### config.mk
export PLATFORM = asap7
export DESIGN_NAME = load_store_unit
export DESIGN_NICKNAME = d
export VERILOG_FILES = /design/src/rtl/lsu_pkg.sv /design/src/rtl/lsu_load_align.sv /design/src/rtl/load_store_unit.sv
export SDC_FILE = /design/constraint.sdc
export NUM_CORES = 1
export LEC_CHECK = 0
export ABC_AREA = 1
export ABC_CLOCK_PERIOD_IN_PS = 430
export BUFFER_PORTS_ARGS = -buffer_cell BUFx4_ASAP7_75t_R
export CAP_MARGIN = 5
export CORE_MARGIN = 1.5
export CORE_UTILIZATION = 45
export CORNER = TC
export DETAILED_ROUTE_END_ITERATION = 10
export PLACE_DENSITY_LB_ADDON = 0.1
export SKIP_CTS_REPAIR_TIMING = 1
export SYNTH_ARGS = -nofsm -noshare
export SYNTH_HDL_FRONTEND = slang
export SYNTH_SLANG_ARGS = --single-unit
### constraint.sdc
# times in ps, capacitances in fF
create_clock -name CLK -period 430 [get_ports CLK]
set_input_delay 86 -clock CLK [delete_from_list [all_inputs] [get_ports CLK]]
set_output_delay 86 -clock CLK [all_outputs]
set_load 10 [all_outputs]
### src/rtl/lsu_pkg.sv
// Shared types and constants for the load/store unit.
// Feature macro LSU_MISALIGN_TRAP_EN is consumed by load_store_unit.sv.
package lsu_pkg;

    // RISC-V load/store width encodings (funct3).
    typedef enum logic [2:0] {
        F3B  = 3'b000,
        F3H  = 3'b001,
        F3W  = 3'b010,
        F3BU = 3'b100,
        F3HU = 3'b101
    } funct3_e;

    typedef enum logic [1:0] {
        StIdle,
        StAccess,
        StWrite,
        StDone
    } lsu_state_e;

    // Byte-lane offsets within a 32-bit word.
    localparam logic [1:0] Lane0 = 2'd0;
    localparam logic [1:0] Lane1 = 2'd1;
    localparam logic [1:0] Lane2 = 2'd2;
    localparam logic [1:0] Lane3 = 2'd3;

    // Replace the addressed byte or halfword lane of word with the low bits of wdata.
    function automatic logic [31:0] store_merge(input logic [31:0] word,
                                                input logic [31:0] wdata,
                                                input logic [1:0]  off,
                                                input logic        half);
        logic [31:0] res;
        res = word;
        if (half) begin
            if (off[1]) res[31:16] = wdata[15:0];
            else        res[15:0]  = wdata[15:0];
        end else begin
            unique case (off)
                Lane0: res[7:0]   = wdata[7:0];
                Lane1: res[15:8]  = wdata[7:0];
                Lane2: res[23:16] = wdata[7:0];
                Lane3: res[31:24] = wdata[7:0];
            endcase
        end
        return res;
    endfunction

endpackage

### src/rtl/lsu_load_align.sv
// Combinational load alignment: selects the addressed byte/halfword of the
// read word and sign- or zero-extends it to 32 bits.
module lsu_load_align
    import lsu_pkg::*;
(
    input  logic [31:0] word_i,
    input  logic [1:0]  offset_i,
    input  logic [2:0]  funct3_i,
    output logic [31:0] data_o
);

    logic [7:0]  byte_sel;
    logic [15:0] half_sel;

    // Lane select followed by width-dependent extension.
    always_comb begin
        byte_sel = word_i[7:0];
        unique case (offset_i)
            Lane0: byte_sel = word_i[7:0];
            Lane1: byte_sel = word_i[15:8];
            Lane2: byte_sel = word_i[23:16];
            Lane3: byte_sel = word_i[31:24];
        endcase
        half_sel = offset_i[1] ? word_i[31:16] : word_i[15:0];

        case (funct3_i)
            F3B:     data_o = {{24{byte_sel[7]}}, byte_sel};
            F3BU:    data_o = {24'h0, byte_sel};
            F3H:     data_o = {{16{half_sel[15]}}, half_sel};
            F3HU:    data_o = {16'h0, half_sel};
            default: data_o = word_i;
        endcase
    end

endmodule

### src/rtl/load_store_unit.sv
// Load/store unit between execute and a word-organised RAM with combinational
// read. Sub-word stores are a read-modify-write through a merge register.
// Optional feature macro: LSU_MISALIGN_TRAP_EN (report misaligned/illegal
// accesses via resp_err instead of silently aligning them).
module load_store_unit
    import lsu_pkg::*;
#(
    parameter int unsigned DEPTH = 1024
) (
    input  logic                     CLK,
    input  logic                     RST_N,
    input  logic                     req_valid,
    output logic                     req_ready,
    input  logic                     req_we,
    input  logic [2:0]               req_funct3,
    input  logic [31:0]              req_addr,
    input  logic [31:0]              req_wdata,
    output logic                     resp_valid,
    output logic [31:0]              resp_rdata,
    output logic                     resp_err,
    output logic                     MemWrite,
    output logic [$clog2(DEPTH)-1:0] mem_addr,
    output logic [31:0]              write_data,
    input  logic [31:0]              read_data
);

    localparam int unsigned AW = $clog2(DEPTH);

    lsu_state_e    state_q, state_d;
    logic          we_q, we_d;
    logic [2:0]    f3_q, f3_d;
    logic [AW+1:0] addr_q, addr_d;
    logic [31:0]   wdata_q, wdata_d;
    logic [31:0]   merge_q, merge_d;
    logic [31:0]   rdata_q, rdata_d;
    logic          err_q, err_d;

    logic          req_illegal;
    logic          req_misalign;
    logic [2:0]    f3_norm;
    logic [AW+1:0] addr_norm;
    logic [31:0]   load_data;

    // Address bits above the RAM size are dropped so accesses wrap.
    logic unused_addr;
    assign unused_addr = ^req_addr[31:AW+2];

    // Classify the incoming request and normalise width/alignment.
    always_comb begin
        if (req_we) req_illegal = (req_funct3 == 3'b011) || req_funct3[2];
        else        req_illegal = (req_funct3 == 3'b011) || (req_funct3[2:1] == 2'b11);
        f3_norm      = req_illegal ? F3W : req_funct3;
        addr_norm    = req_addr[AW+1:0];
        req_misalign = 1'b0;
        case (f3_norm)
            F3H, F3HU: begin
                req_misalign = req_addr[0];
                addr_norm[0] = 1'b0;
            end
            F3W: begin
                req_misalign   = |req_addr[1:0];
                addr_norm[1:0] = 2'b00;
            end
            default: ;
        endcase
    end

`ifndef LSU_MISALIGN_TRAP_EN
    logic unused_misalign;
    assign unused_misalign = req_misalign;
`endif

    lsu_load_align u_load_align (
        .word_i   (read_data),
        .offset_i (addr_q[1:0]),
        .funct3_i (f3_q),
        .data_o   (load_data)
    );

    // Next-state and datapath latching for the access FSM.
    always_comb begin
        state_d = state_q;
        we_d    = we_q;
        f3_d    = f3_q;
        addr_d  = addr_q;
        wdata_d = wdata_q;
        merge_d = merge_q;
        rdata_d = rdata_q;
        err_d   = err_q;
        unique case (state_q)
            StIdle: begin
                if (req_valid) begin
                    we_d    = req_we;
                    f3_d    = f3_norm;
                    addr_d  = addr_norm;
                    wdata_d = req_wdata;
`ifdef LSU_MISALIGN_TRAP_EN
                    if (req_illegal || req_misalign) begin
                        rdata_d = '0;
                        err_d   = 1'b1;
                        state_d = StDone;
                    end else begin
                        state_d = StAccess;
                    end
`else
                    state_d = StAccess;
`endif
                end
            end
            StAccess: begin
                err_d = 1'b0;
                if (!we_q) begin
                    rdata_d = load_data;
                    state_d = StDone;
                end else if (f3_q == F3W) begin
                    rdata_d = '0;
                    state_d = StDone;
                end else begin
                    rdata_d = '0;
                    merge_d = store_merge(read_data, wdata_q, addr_q[1:0], f3_q == F3H);
                    state_d = StWrite;
                end
            end
            StWrite: state_d = StDone;
            StDone:  state_d = StIdle;
            default: state_d = StIdle;
        endcase
    end

    // State and datapath registers.
    always_ff @(posedge CLK or negedge RST_N) begin
        if (!RST_N) begin
            state_q <= StIdle;
            we_q    <= 1'b0;
            f3_q    <= 3'b000;
            addr_q  <= '0;
            wdata_q <= '0;
            merge_q <= '0;
            rdata_q <= '0;
            err_q   <= 1'b0;
        end else begin
            state_q <= state_d;
            we_q    <= we_d;
            f3_q    <= f3_d;
            addr_q  <= addr_d;
            wdata_q <= wdata_d;
            merge_q <= merge_d;
            rdata_q <= rdata_d;
            err_q   <= err_d;
        end
    end

    // Outputs decoded from registered state; the RAM is only written in a
    // word-store ACCESS or in WRITE, so reset drops MemWrite at once.
    always_comb begin
        req_ready  = (state_q == StIdle);
        resp_valid = (state_q == StDone);
        resp_rdata = rdata_q;
`ifdef LSU_MISALIGN_TRAP_EN
        resp_err   = err_q;
`else
        resp_err   = 1'b0;
`endif
        MemWrite   = (state_q == StWrite) ||
                     ((state_q == StAccess) && we_q && (f3_q == F3W));
        mem_addr   = addr_q[AW+1:2];
        write_data = (state_q == StWrite) ? merge_q : wdata_q;
    end

`ifndef LSU_MISALIGN_TRAP_EN
    logic unused_err;
    assign unused_err = err_q;
`endif

endmodule

### asap7_excerpts/config.mk
# From asap7/config.mk (excerpt)
# The design's config.mk overrides what is set with ?=.
export DONT_USE_CELLS          = *x1p*_ASAP7* *xp*_ASAP7*
export DONT_USE_CELLS          += SDF* ICG*
export MIN_ROUTING_LAYER       ?= M2
export MIN_CLK_ROUTING_LAYER   ?= M4
export MAX_ROUTING_LAYER       ?= M7
### asap7_excerpts/tech.lef
# From asap7/lef/asap7_tech_1x_201209.lef (excerpt)
LAYER M2
  TYPE ROUTING ;
  DIRECTION HORIZONTAL ;
  WIDTH 0.018 ;
  PITCH 0.045 0.036 ;
END M2
LAYER M3
  TYPE ROUTING ;
  DIRECTION VERTICAL ;
  PITCH 0.036 ;
  WIDTH 0.018 ;
END M3
LAYER M4
  TYPE ROUTING ;
  DIRECTION HORIZONTAL ;
  PITCH 0.048 ;
  WIDTH 0.024 ;
END M4
LAYER M5
  TYPE ROUTING ;
  DIRECTION VERTICAL ;
  PITCH 0.048 ;
  WIDTH 0.024 ;
END M5
LAYER M6
  TYPE ROUTING ;
  DIRECTION HORIZONTAL ;
  PITCH 0.064 ;
  WIDTH 0.032 ;
END M6
LAYER M7
  TYPE ROUTING ;
  DIRECTION VERTICAL ;
  PITCH 0.064 ;
  WIDTH 0.032 ;
  TYPE ROUTING ;
  DIRECTION VERTICAL ;
END M7
# From asap7/lef/asap7sc7p5t_28_R_1x_220121a.lef (excerpt)
SITE asap7sc7p5t
  CLASS CORE ;
  SIZE 0.054 BY 0.270 ;
END asap7sc7p5t
### asap7_excerpts/setRC.tcl
# From asap7/setRC.tcl (excerpt)
# kohm/um and fF/um, for estimates until the routed wires are extracted.
set_layer_rc -layer M2 -resistance 4.62311E-02 -capacitance 1.84542E-01
set_layer_rc -layer M3 -resistance 3.63251E-02 -capacitance 1.53955E-01
set_layer_rc -layer M4 -resistance 2.03083E-02 -capacitance 1.89434E-01
set_layer_rc -layer M5 -resistance 1.93005E-02 -capacitance 1.71593E-01
set_layer_rc -layer M6 -resistance 1.18619E-02 -capacitance 1.76146E-01
set_layer_rc -layer M7 -resistance 1.25311E-02 -capacitance 1.47030E-01
set_wire_rc -signal -resistance 3.23151E-02 -capacitance 1.73323E-01
set_wire_rc -clock -resistance 5.13971E-02 -capacitance 1.44549E-01
### asap7_excerpts/cells.lib
/* Excerpt of the cell library that the flow read, with its values unchanged. It holds, for a
   selection of cell families, the type with the most instances after synthesis. It also covers part
   of the worst setup path after layout. Some of that path's arcs have their delay table, with only
   the index points near the path's slews and loads. Where several tables fit an arc's edges, the
   slowest sets its delay; tables that set no delay on this path are left out. The other tables are
   samples, cut to their first index points. All files have the units and conditions of the first.
   Everything else is left out. */
/* asap7/lib/NLDM/asap7sc7p5t_AO_RVT_TT_nldm_211120.lib.gz */
library (asap7sc7p5t_AO_RVT_TT_nldm_211120) {
  delay_model : table_lookup;
  capacitive_load_unit (1,ff);
  leakage_power_unit : "1pW";
  time_unit : "1ps";
  voltage_unit : "1V";
  input_threshold_pct_fall : 50;
  input_threshold_pct_rise : 50;
  nom_temperature : 25;
  nom_voltage : 0.7;
  output_threshold_pct_fall : 50;
  output_threshold_pct_rise : 50;
  slew_lower_threshold_pct_fall : 10;
  slew_lower_threshold_pct_rise : 10;
  slew_upper_threshold_pct_fall : 90;
  slew_upper_threshold_pct_rise : 90;
  operating_conditions (PVT_0P7V_25C) {
    process : 1;
    temperature : 25;
    voltage : 0.7;
  }
  lu_table_template (delay_template_7x7_x1) {
    variable_1 : input_net_transition;
    variable_2 : total_output_net_capacitance;
  }
  power_lut_template (power_template_7x7_x1) {
    variable_1 : input_transition_time;
    variable_2 : total_output_net_capacitance;
  }
  cell (AO21x1_ASAP7_75t_R) {
    area : 0.08748;
    leakage_power () {
      value : 121.333;
    }
    pin (Y) {
      direction : output;
      function : "(A1 * A2) + (B)";
      max_capacitance : 46.08;
      timing () {
        related_pin : "B";
        timing_sense : positive_unate;
        timing_type : combinational;
        when : "(!A1 * A2)";
        cell_fall (delay_template_7x7_x1) {
          index_1 ("20, 40, 80");
          index_2 ("0.72, 1.44, 2.88");
          values ( \
            "24.6174, 27.6486, 32.9208", \
            "28.9417, 32.0751, 37.433", \
            "35.149, 38.4277, 43.9538" \
          );
        }
      }
      internal_power () {
        related_pin : "B";
        when : "(!A1 * !A2)";
        rise_power (power_template_7x7_x1) {
          index_1 ("5, 10");
          index_2 ("0.72, 1.44");
          values ( \
            "0.101072, 0.105126", \
            "0.096912, 0.100737" \
          );
        }
      }
    }
    pin (A1) {
      direction : input;
      capacitance : 0.556025;
    }
    pin (A2) {
      direction : input;
      capacitance : 0.57002;
    }
    pin (B) {
      direction : input;
      capacitance : 0.570737;
    }
  }
}
/* asap7/lib/NLDM/asap7sc7p5t_INVBUF_RVT_TT_nldm_220122.lib.gz */
library (asap7sc7p5t_INVBUF_RVT_TT_nldm_211120) {
  lu_table_template (delay_template_7x7_x1) {
    variable_1 : input_net_transition;
    variable_2 : total_output_net_capacitance;
  }
  cell (BUFx4_ASAP7_75t_R) {
    area : 0.10206;
    pin (Y) {
      direction : output;
      function : "A";
      max_capacitance : 184.32;
      timing () {
        related_pin : "A";
        timing_sense : positive_unate;
        timing_type : combinational;
        cell_rise (delay_template_7x7_x1) {
          index_1 ("20, 40, 80");
          index_2 ("11.52, 23.04, 46.08");
          values ( \
            "39.2986, 51.2578, 74.4463", \
            "45.9622, 57.8366, 80.9503", \
            "56.3117, 68.2579, 91.2404" \
          );
        }
        cell_fall (delay_template_7x7_x1) {
          index_1 ("10, 20");
          index_2 ("5.76, 11.52");
          values ( \
            "31.5193, 37.4587", \
            "35.1102, 41.0524" \
          );
        }
      }
    }
    pin (A) {
      direction : input;
      capacitance : 0.538751;
    }
  }
}
/* asap7/lib/NLDM/asap7sc7p5t_SEQ_RVT_TT_nldm_220123.lib */
library (asap7sc7p5t_SEQ_RVT_TT_nldm_220123) {
  lu_table_template (delay_template_7x7) {
    variable_1 : input_net_transition;
    variable_2 : total_output_net_capacitance;
  }
  power_lut_template (passive_power_template_7x1) {
    variable_1 : input_transition_time;
  }
  cell (DFFASRHQNx1_ASAP7_75t_R) {
    area : 0.37908;
    leakage_power () {
      value : 288.555;
    }
    pin (QN) {
      direction : output;
      function : "IQN";
      max_capacitance : 46.08;
      timing () {
        related_pin : "CLK";
        timing_sense : non_unate;
        timing_type : rising_edge;
        cell_fall (delay_template_7x7) {
          index_1 ("10, 20");
          index_2 ("1.44, 2.88, 5.76");
          values ( \
            "59.8579, 68.9454, 82.3745", \
            "63.2169, 72.3062, 85.7377" \
          );
        }
      }
    }
    pin (CLK) {
      direction : input;
      capacitance : 0.462899;
      internal_power () {
        when : "(!D * !RESETN * !SETN * !QN)";
        rise_power (passive_power_template_7x1) {
          index_1 ("5, 10, 20");
          values ( \
            "0.267014, 0.264108, 0.259228" \
          );
        }
      }
    }
    pin (D) {
      direction : input;
      capacitance : 0.561679;
    }
    pin (RESETN) {
      direction : input;
      capacitance : 0.73979;
    }
    pin (SETN) {
      direction : input;
      capacitance : 1.07945;
    }
    ff (IQN,IQNN) {
      clear : "!SETN";
      clocked_on : "CLK";
      next_state : "!D";
      preset : "!RESETN";
    }
  }
}
/* asap7/lib/NLDM/asap7sc7p5t_SIMPLE_RVT_TT_nldm_211120.lib.gz */
library (asap7sc7p5t_SIMPLE_RVT_TT_nldm_211120) {
  lu_table_template (delay_template_7x7_x1) {
    variable_1 : input_net_transition;
    variable_2 : total_output_net_capacitance;
  }
  cell (NOR2x1_ASAP7_75t_R) {
    area : 0.08748;
    leakage_power () {
      value : 82.0628;
    }
    pin (Y) {
      direction : output;
      function : "(!A * !B)";
      max_capacitance : 46.08;
      timing () {
        related_pin : "A";
        timing_sense : negative_unate;
        timing_type : combinational;
        cell_rise (delay_template_7x7_x1) {
          index_1 ("20, 40, 80, 160");
          index_2 ("1.44, 2.88");
          values ( \
            "16.6966, 22.4117", \
            "20.6124, 27.3509", \
            "25.9927, 34.468", \
            "32.434, 43.7216" \
          );
        }
      }
    }
    pin (A) {
      direction : input;
      capacitance : 1.00136;
    }
    pin (B) {
      direction : input;
      capacitance : 1.01718;
    }
  }
}
After elaboration in Yosys (flattened, before gate mapping) --
Cells that the tools add are included.
Word-level totals: bits in writable memories 0, bits in read-only memories 0, bits in latches 0, memories kept 0, register bits 114, word-level logic and storage cells 55
Cells by class: shifts and indexed selects 0, equality and inequality tests 16, multipliers 0, muxes and demuxes 20, $add $sub $neg 0, $lt $le $gt $ge 0, reductions and logical operators 11, bitwise logic cells 1, div/mod/pow operators 0
Operators by type and width (number):
- $pmux W32 S4 | 1
- $mux W32 | 3
- $mux W16 | 3
- $mux W8 | 4
- $pmux W8 S4 | 1
- $eq A2 B2 Y1 const B | 5
- $eq A3 B2 Y1 const B | 3
- $eq A3 B3 Y1 const B | 3
- $pmux W2 S4 | 1
- $eq A3 B1 Y1 const B | 2
- $mux W1 | 5
- $eq A2 B1 Y1 const B | 2
- $logic_not A2 Y1 | 2
- $logic_not A3 Y1 | 1
- $logic_or A1 B1 Y1 | 3
- $mux W3 | 1
- $reduce_and A3 Y1 | 1
- $reduce_or A3 Y1 | 1
- $logic_and A1 B1 Y1 | 2
- $mux W2 | 1
- $ne A2 B2 Y1 const B | 1
- $reduce_and A2 Y1 | 1
- $not A1 Y1 | 1

Depth between registers and ports, before layout --
depth after elaboration 7, mapped depth 10, gate-level depth less buffers 8

Cells and area by module --
Synthesis repeated with hierarchy kept, for this count alone.
Second synthesis, totals: cells, all modules 980, area total of the unflattened synthesis 121.918 µm²
By module, submodules not included:
- load_store_unit | area an instance 106.303 µm², sequential area each 43.215 µm², cells each 843, instances 1
- lsu_load_align | area an instance 15.615 µm², sequential area each 0.000 µm², cells each 137, instances 1

Worst setup path before layout --
No wires, ideal clock.
path type register -> output, start point register state_q[0], end point output write_data[14], path buffers 2, stages on the path, launching flop included 8, path slack 68.5 ps, data arrival time 275.5 ps, cell sequence DFFASRHQNx1 -> BUFx2 -> INVx1 -> NOR2x1 -> INVx1 -> BUFx2 -> NOR2x1 -> AO21x1
Between the ends: longest elaborated chain between the ends 2
Ends and longest elaborated chain:
- start, declared | RTL line load_store_unit.sv:29 | lsu_state_e state_q, state_d;
- start signal, assigned | RTL line load_store_unit.sv:133 | state_q <= StIdle;
- start signal, assigned | RTL line load_store_unit.sv:142 | state_q <= state_d;
- $eq A2 B2 Y1 | RTL line load_store_unit.sv:167 | write_data = (state_q == StWrite) ? merge_q : wdata_q;
- $mux W32 | RTL line load_store_unit.sv:167
- end, declared | RTL line load_store_unit.sv:23 | output logic [31:0] write_data,
No other way between the ends.

Final worst setup path --
start point register state_q[1], end point output write_data[3]
The elaborated chain is that of the path after synthesis.

The excerpt's cells in the synthesized netlist --
Instances and area:
- AO21x1 | number 137, area 11.985 µm²
- NOR2x1 | number 116, area 10.148 µm²
- DFFASRHQNx1 | number 114, area 43.215 µm²
- other types (27) | number 410, area 36.450 µm²
- total | number 777, area 101.798 µm²

Worst setup path after layout, arc by arc --
Loads are pin plus wire capacitance. Wire resistance can move a delay away from a plain table lookup.
Start of the path: path type register -> output, launch clock arrival 82.1 ps
Arc by arc:
- DFFASRHQNx1 | arc CLK -> QN, edges rise -> fall, wire delay to the input 0.0 ps, slew at the input 13.4 ps, load capacitance 3.82 fF, arc delay 74.3 ps
- NOR2x1 | arc A -> Y, edges fall -> rise, wire delay to the input 0.3 ps, slew at the input 45.6 ps, load capacitance 1.97 fF, arc delay 23.8 ps
- BUFx4 | arc A -> Y, edges rise -> rise, wire delay to the input 0.2 ps, slew at the input 26.8 ps, load capacitance 28.40 fF, arc delay 49.9 ps
- NOR2x1 | arc B -> Y, edges rise -> fall, wire delay to the input 15.6 ps, slew at the input 89.6 ps, load capacitance 0.62 fF, arc delay 20.1 ps
- AO21x1 | arc B -> Y, edges fall -> fall, wire delay to the input 0.0 ps, slew at the input 21.4 ps, load capacitance 0.93 fF, arc delay 25.8 ps
- BUFx4 | arc A -> Y, edges fall -> fall, wire delay to the input 0.1 ps, slew at the input 13.0 ps, load capacitance 10.28 fF, arc delay 36.5 ps
At the end point: data arrival time 330.1 ps, required time 344.0 ps, path slack 13.9 ps

==> qor.tcl <==
set qor(final_hold_violating_endpoints) 0
set qor(routed-via-count) 7730
set qor(path_cells) {NOR2x1 -> BUFx4 -> NOR2x1 -> AO21x1 -> BUFx4}
set qor(design_area_sq_um) 127.9
set qor(status) {completed}
set qor(timing.final.setup_violations) 0
set qor(netlist_area_sq_um) 101.8
set qor(timing.setup.critical_path_class) {reg2out}
set qor(final-max-slew-violation-count) 0
set qor(grt_max_degree) 85
set qor(critical_path.slowest_cell) {DFFASRHQNx1_ASAP7_75t_R}
set qor(clkSlewWorstSetupHoldPaths_ps) 14
set qor(worst-path-buf-inv) 2
set qor(routabilityCongestion) 0.5962
set qor(hp-class) {in2async}
set qor(yosysTopAreaCellShare_pct) 42.45
set qor(cts-htree-levels) 4
set qor(global_route.overflow_total) 0
set qor(yosys.area.top_type) {DFFASRHQNx1_ASAP7_75t_R}
set qor(required_time_at_the_endpoint_of_the_critical_path_ps) 344
set qor(max_cap_violation_count) 0
set qor(layout_min_cycle_time_ps) 416.1
set qor(library_cells_used_by_synthesis) 30
set qor(inserted_clock_buffers) 17
set qor(route.detailed.vias_per_inst) 6.787
set qor(numPortBuffers) 159
set qor(worst_voltage_drop_across_the_vdd_grid_v) 0.005757
set qor(critical_path_fanouts_max) 31
set qor(clock_latency_ps) 83
set qor(clock_tree_from_tritoncts) {built}
set qor(layout-area-overhead-vs-synth_pct) 25.62
set qor(max_slew_margin_pct) 33.82
set qor(design.core.area_sq_um) 222.9
set qor(grt_pass1_wl_um) 3835
set qor(rsz0062_at_grt) {false}
set qor(clk_root_buffer_cell) {BUFx4_ASAP7_75t_R}
set qor(detailedRoute.firstIterationViolations) 203
set qor(diodes) 0
set qor(die_w_um) 18.04
set qor(antenna_violating_nets_post_route) 0
set qor(seq_area_frac_synth_pct) 42.45
set qor(route.detailed.drc) 0
set qor(postSynthCellCount) 777
set qor(drt_pre_antenna_iters) 4
set qor(yosysWarnings) 1
set qor(totalWireLength_um) 2527
set qor(p_per_area_nw_per_um2) 19880
set qor(period_share_pct) 96.76
set qor(fin_skew_ps) 4.992
set qor(wl_per_cell_um) 2.219
set qor(timing.critical_path.slowest_cell_delay_ps) 74
set qor(nets) 1123
set qor(ys_seq_elements) 114
set qor(leakagePower_nw) 89.99
set qor(placedInstanceArea_sq_um) 122.8
set qor(start_kind) {flop}
set qor(arrival_time_of_the_worst_setup_path_ps) 330
set qor(floorplan.rows) 55
set qor(average_size_of_a_mapped_cell_sq_um) 0.1310
set qor(final_layout_size_suffix_gt1_share_pct) 23.62
set qor(die_height_um) 18.04
set qor(die-area_sq_um) 325.4
set qor(globalRouteTotalUtil_pct) 9.376
set qor(number_of_top_level_pins) 181
set qor(max_clock_freq_ghz) 2.403
set qor(postLayoutCoreUtil_pct) 57.36
set qor(crit_family) {buffers and inverters}
set qor(cts.sinks) 114
set qor(post_synth_main_area_contributors) {DFFASRHQNx1_ASAP7_75t_R (42%), AO21x1_ASAP7_75t_R (12%), NOR2x1_ASAP7_75t_R (10%), OAI21x1_ASAP7_75t_R (7.1%), INVx1_ASAP7_75t_R (4.8%)}
set qor(vias_in_the_first_global_route) 6917
set qor(endpoint_kind) {output port}
set qor(clockBufferDepth) 2
set qor(initial_core_util_pct) 45.66
set qor(worst_pin_slew_ps) 211.8
set qor(hpwl_um) 1927
-- synthesized netlist by cell type --
master                     n
AO22x1_ASAP7_75t_R         9
AOI211x1_ASAP7_75t_R       3
NAND2x2_ASAP7_75t_R        1
AND3x1_ASAP7_75t_R         8
AOI22x1_ASAP7_75t_R       24
NAND3x1_ASAP7_75t_R        1
BUFx6f_ASAP7_75t_R         2
BUFx3_ASAP7_75t_R         10
OA211x2_ASAP7_75t_R        1
INVx2_ASAP7_75t_R          3
NAND2x1_ASAP7_75t_R       38
BUFx5_ASAP7_75t_R          1
NOR2x1_ASAP7_75t_R       116
NOR2x2_ASAP7_75t_R         1
OA21x2_ASAP7_75t_R        13
BUFx2_ASAP7_75t_R         48
AO32x1_ASAP7_75t_R         2
AO21x1_ASAP7_75t_R       137
TIEHIx1_ASAP7_75t_R        1
AOI21x1_ASAP7_75t_R       22
OR3x1_ASAP7_75t_R          6
AOI221x1_ASAP7_75t_R       1
INVx3_ASAP7_75t_R          2
INVx1_ASAP7_75t_R        111
OAI21x1_ASAP7_75t_R       62
DFFASRHQNx1_ASAP7_75t_R  114
AND2x2_ASAP7_75t_R        19
OAI22x1_ASAP7_75t_R       19
TIELOx1_ASAP7_75t_R        1
OR2x2_ASAP7_75t_R          1
-- path summary, 6_finish.rpt --
kind | start | end | slack [ps] | cells after the start
setup / recovery | state_q[1]$_DFFE_PN0P_ | write_data[3] | 14 | 5
hold / removal | RST_N | resp_rdata[20]$_DFFE_PN0P_ | 23 | 1
setup reg to reg | f3_q[1]$_DFFE_PN0P_ | merge_q[3]$_DFFE_PN0P_ | 58 | 6
hold reg to reg | resp_rdata[2]$_DFFE_PN0P_ | resp_rdata[2]$_DFFE_PN0P_ | 59 | 1
max in group asynchronous | RST_N | merge_q[9]$_DFFE_PN0P_ | 277 | 2
min in group CLK | req_wdata[13] | wdata_q[13]$_DFFE_PN0P_ | 30 | 2
-- report_power, final --
| part | switching [mW] | total, mW | internal, mW |
|---|---|---|---|
| logic | 1.02 | 1.56 | 0.543 |
| registers | 0.115 | 0.631 | 0.516 |
| clock network | 0.126 | 0.351 | 0.225 |
-- worst register-to-register path, stage by stage (launching register included) --
cell and delay [ps]:
DFFASRHQNx1_ASAP7_75t_R 77, NAND2x2_ASAP7_75t_R 52, NOR2x2_ASAP7_75t_R 49, INVx3_ASAP7_75t_R 33, AO21x1_ASAP7_75t_R 83, NOR2x1_ASAP7_75t_R 37, OAI21x1_ASAP7_75t_R 20
-- cell families after synthesis --
kind of cell | after synthesis | share of synthesized area (%)
AO/OA/AOI/OAI | 293 | 31.08
flip-flops | 114 | 42.45
AND/OR/NAND/NOR | 191 | 16.60
other | 2 | 0.08594
buffers and inverters | 177 | 9.782
-- flip-flops by register name, indices dropped and copies added (netlist names) --
| register | cells |
|---|---|
| f3_q | 3 |
| addr_q | 12 |
| merge_q | 32 |
| state_q | 2 |
| we_q | 1 |
| wdata_q | 32 |
| resp_rdata | 32 |
-- area by class of cell --
class,count,area [sq um]
Clock inverter,3,0.2333
Tie cell,115,5.030
Timing Repair Buffer,172,17.73
Fill cell,1315,95.05
Multi-Input combinational cell,484,48.54
Sequential cell,114,43.22
Inverter,116,5.205
Clock buffer,25,4.724
Tap cell,110,3.208
-- metal layers --
layer	wire length [um]	vias up	global-route usage (%)	share of wire (%)
M1	-	2900	-	-
M2	1021	4242	23.02	40
M3	1149	480	17.21	45
M4	241	108	3.013	9.5
M5	115	0	3.019	4.6
M6	0	0	0	0
M7	0	-	0	0
-- through the flow --
step / setup WS, ps / cells / hold slack [ps] / TNS, ps / power (mW)
6_report: 13.91 / 1139 / 22.89 / 0 / 2.542
5_1_grt: 3.555 / 1139 / 21.03 / 0 / 2.626
4_1_cts: -22.02 / 1138 / 24.75 / -194.0 / 2.550
3_5_place_dp: 60.56 / 1110 / 59.26 / 0 / 2.198
3_3_place_gp: 59.71 / 1110 / 58.26 / 0 / 2.191
2_1_floorplan: 68.53 / 890 / 54.74 / 0 / 1.882
-- cell usage in the layout (no fill, tap or decap), types with 5 or more instances in the layout --
| cell type | n |
|---|---|
| OAI22x1_ASAP7_75t_R | 19 |
| AO22x1_ASAP7_75t_R | 9 |
| BUFx10_ASAP7_75t_R | 20 |
| INVx2_ASAP7_75t_R | 5 |
| NOR2x1_ASAP7_75t_R | 116 |
| OR3x1_ASAP7_75t_R | 6 |
| AO21x1_ASAP7_75t_R | 137 |
| AND2x2_ASAP7_75t_R | 19 |
| OAI21x1_ASAP7_75t_R | 62 |
| AND3x1_ASAP7_75t_R | 8 |
| BUFx4_ASAP7_75t_R | 161 |
| AOI21x1_ASAP7_75t_R | 22 |
| OA21x2_ASAP7_75t_R | 13 |
| BUFx8_ASAP7_75t_R | 5 |
| NAND2x1_ASAP7_75t_R | 38 |
| AOI22x1_ASAP7_75t_R | 24 |
| BUFx3_ASAP7_75t_R | 8 |
| DFFASRHQNx1_ASAP7_75t_R | 114 |
| TIEHIx1_ASAP7_75t_R | 114 |
| INVx1_ASAP7_75t_R | 109 |
(Power assumes the default switching activity.)
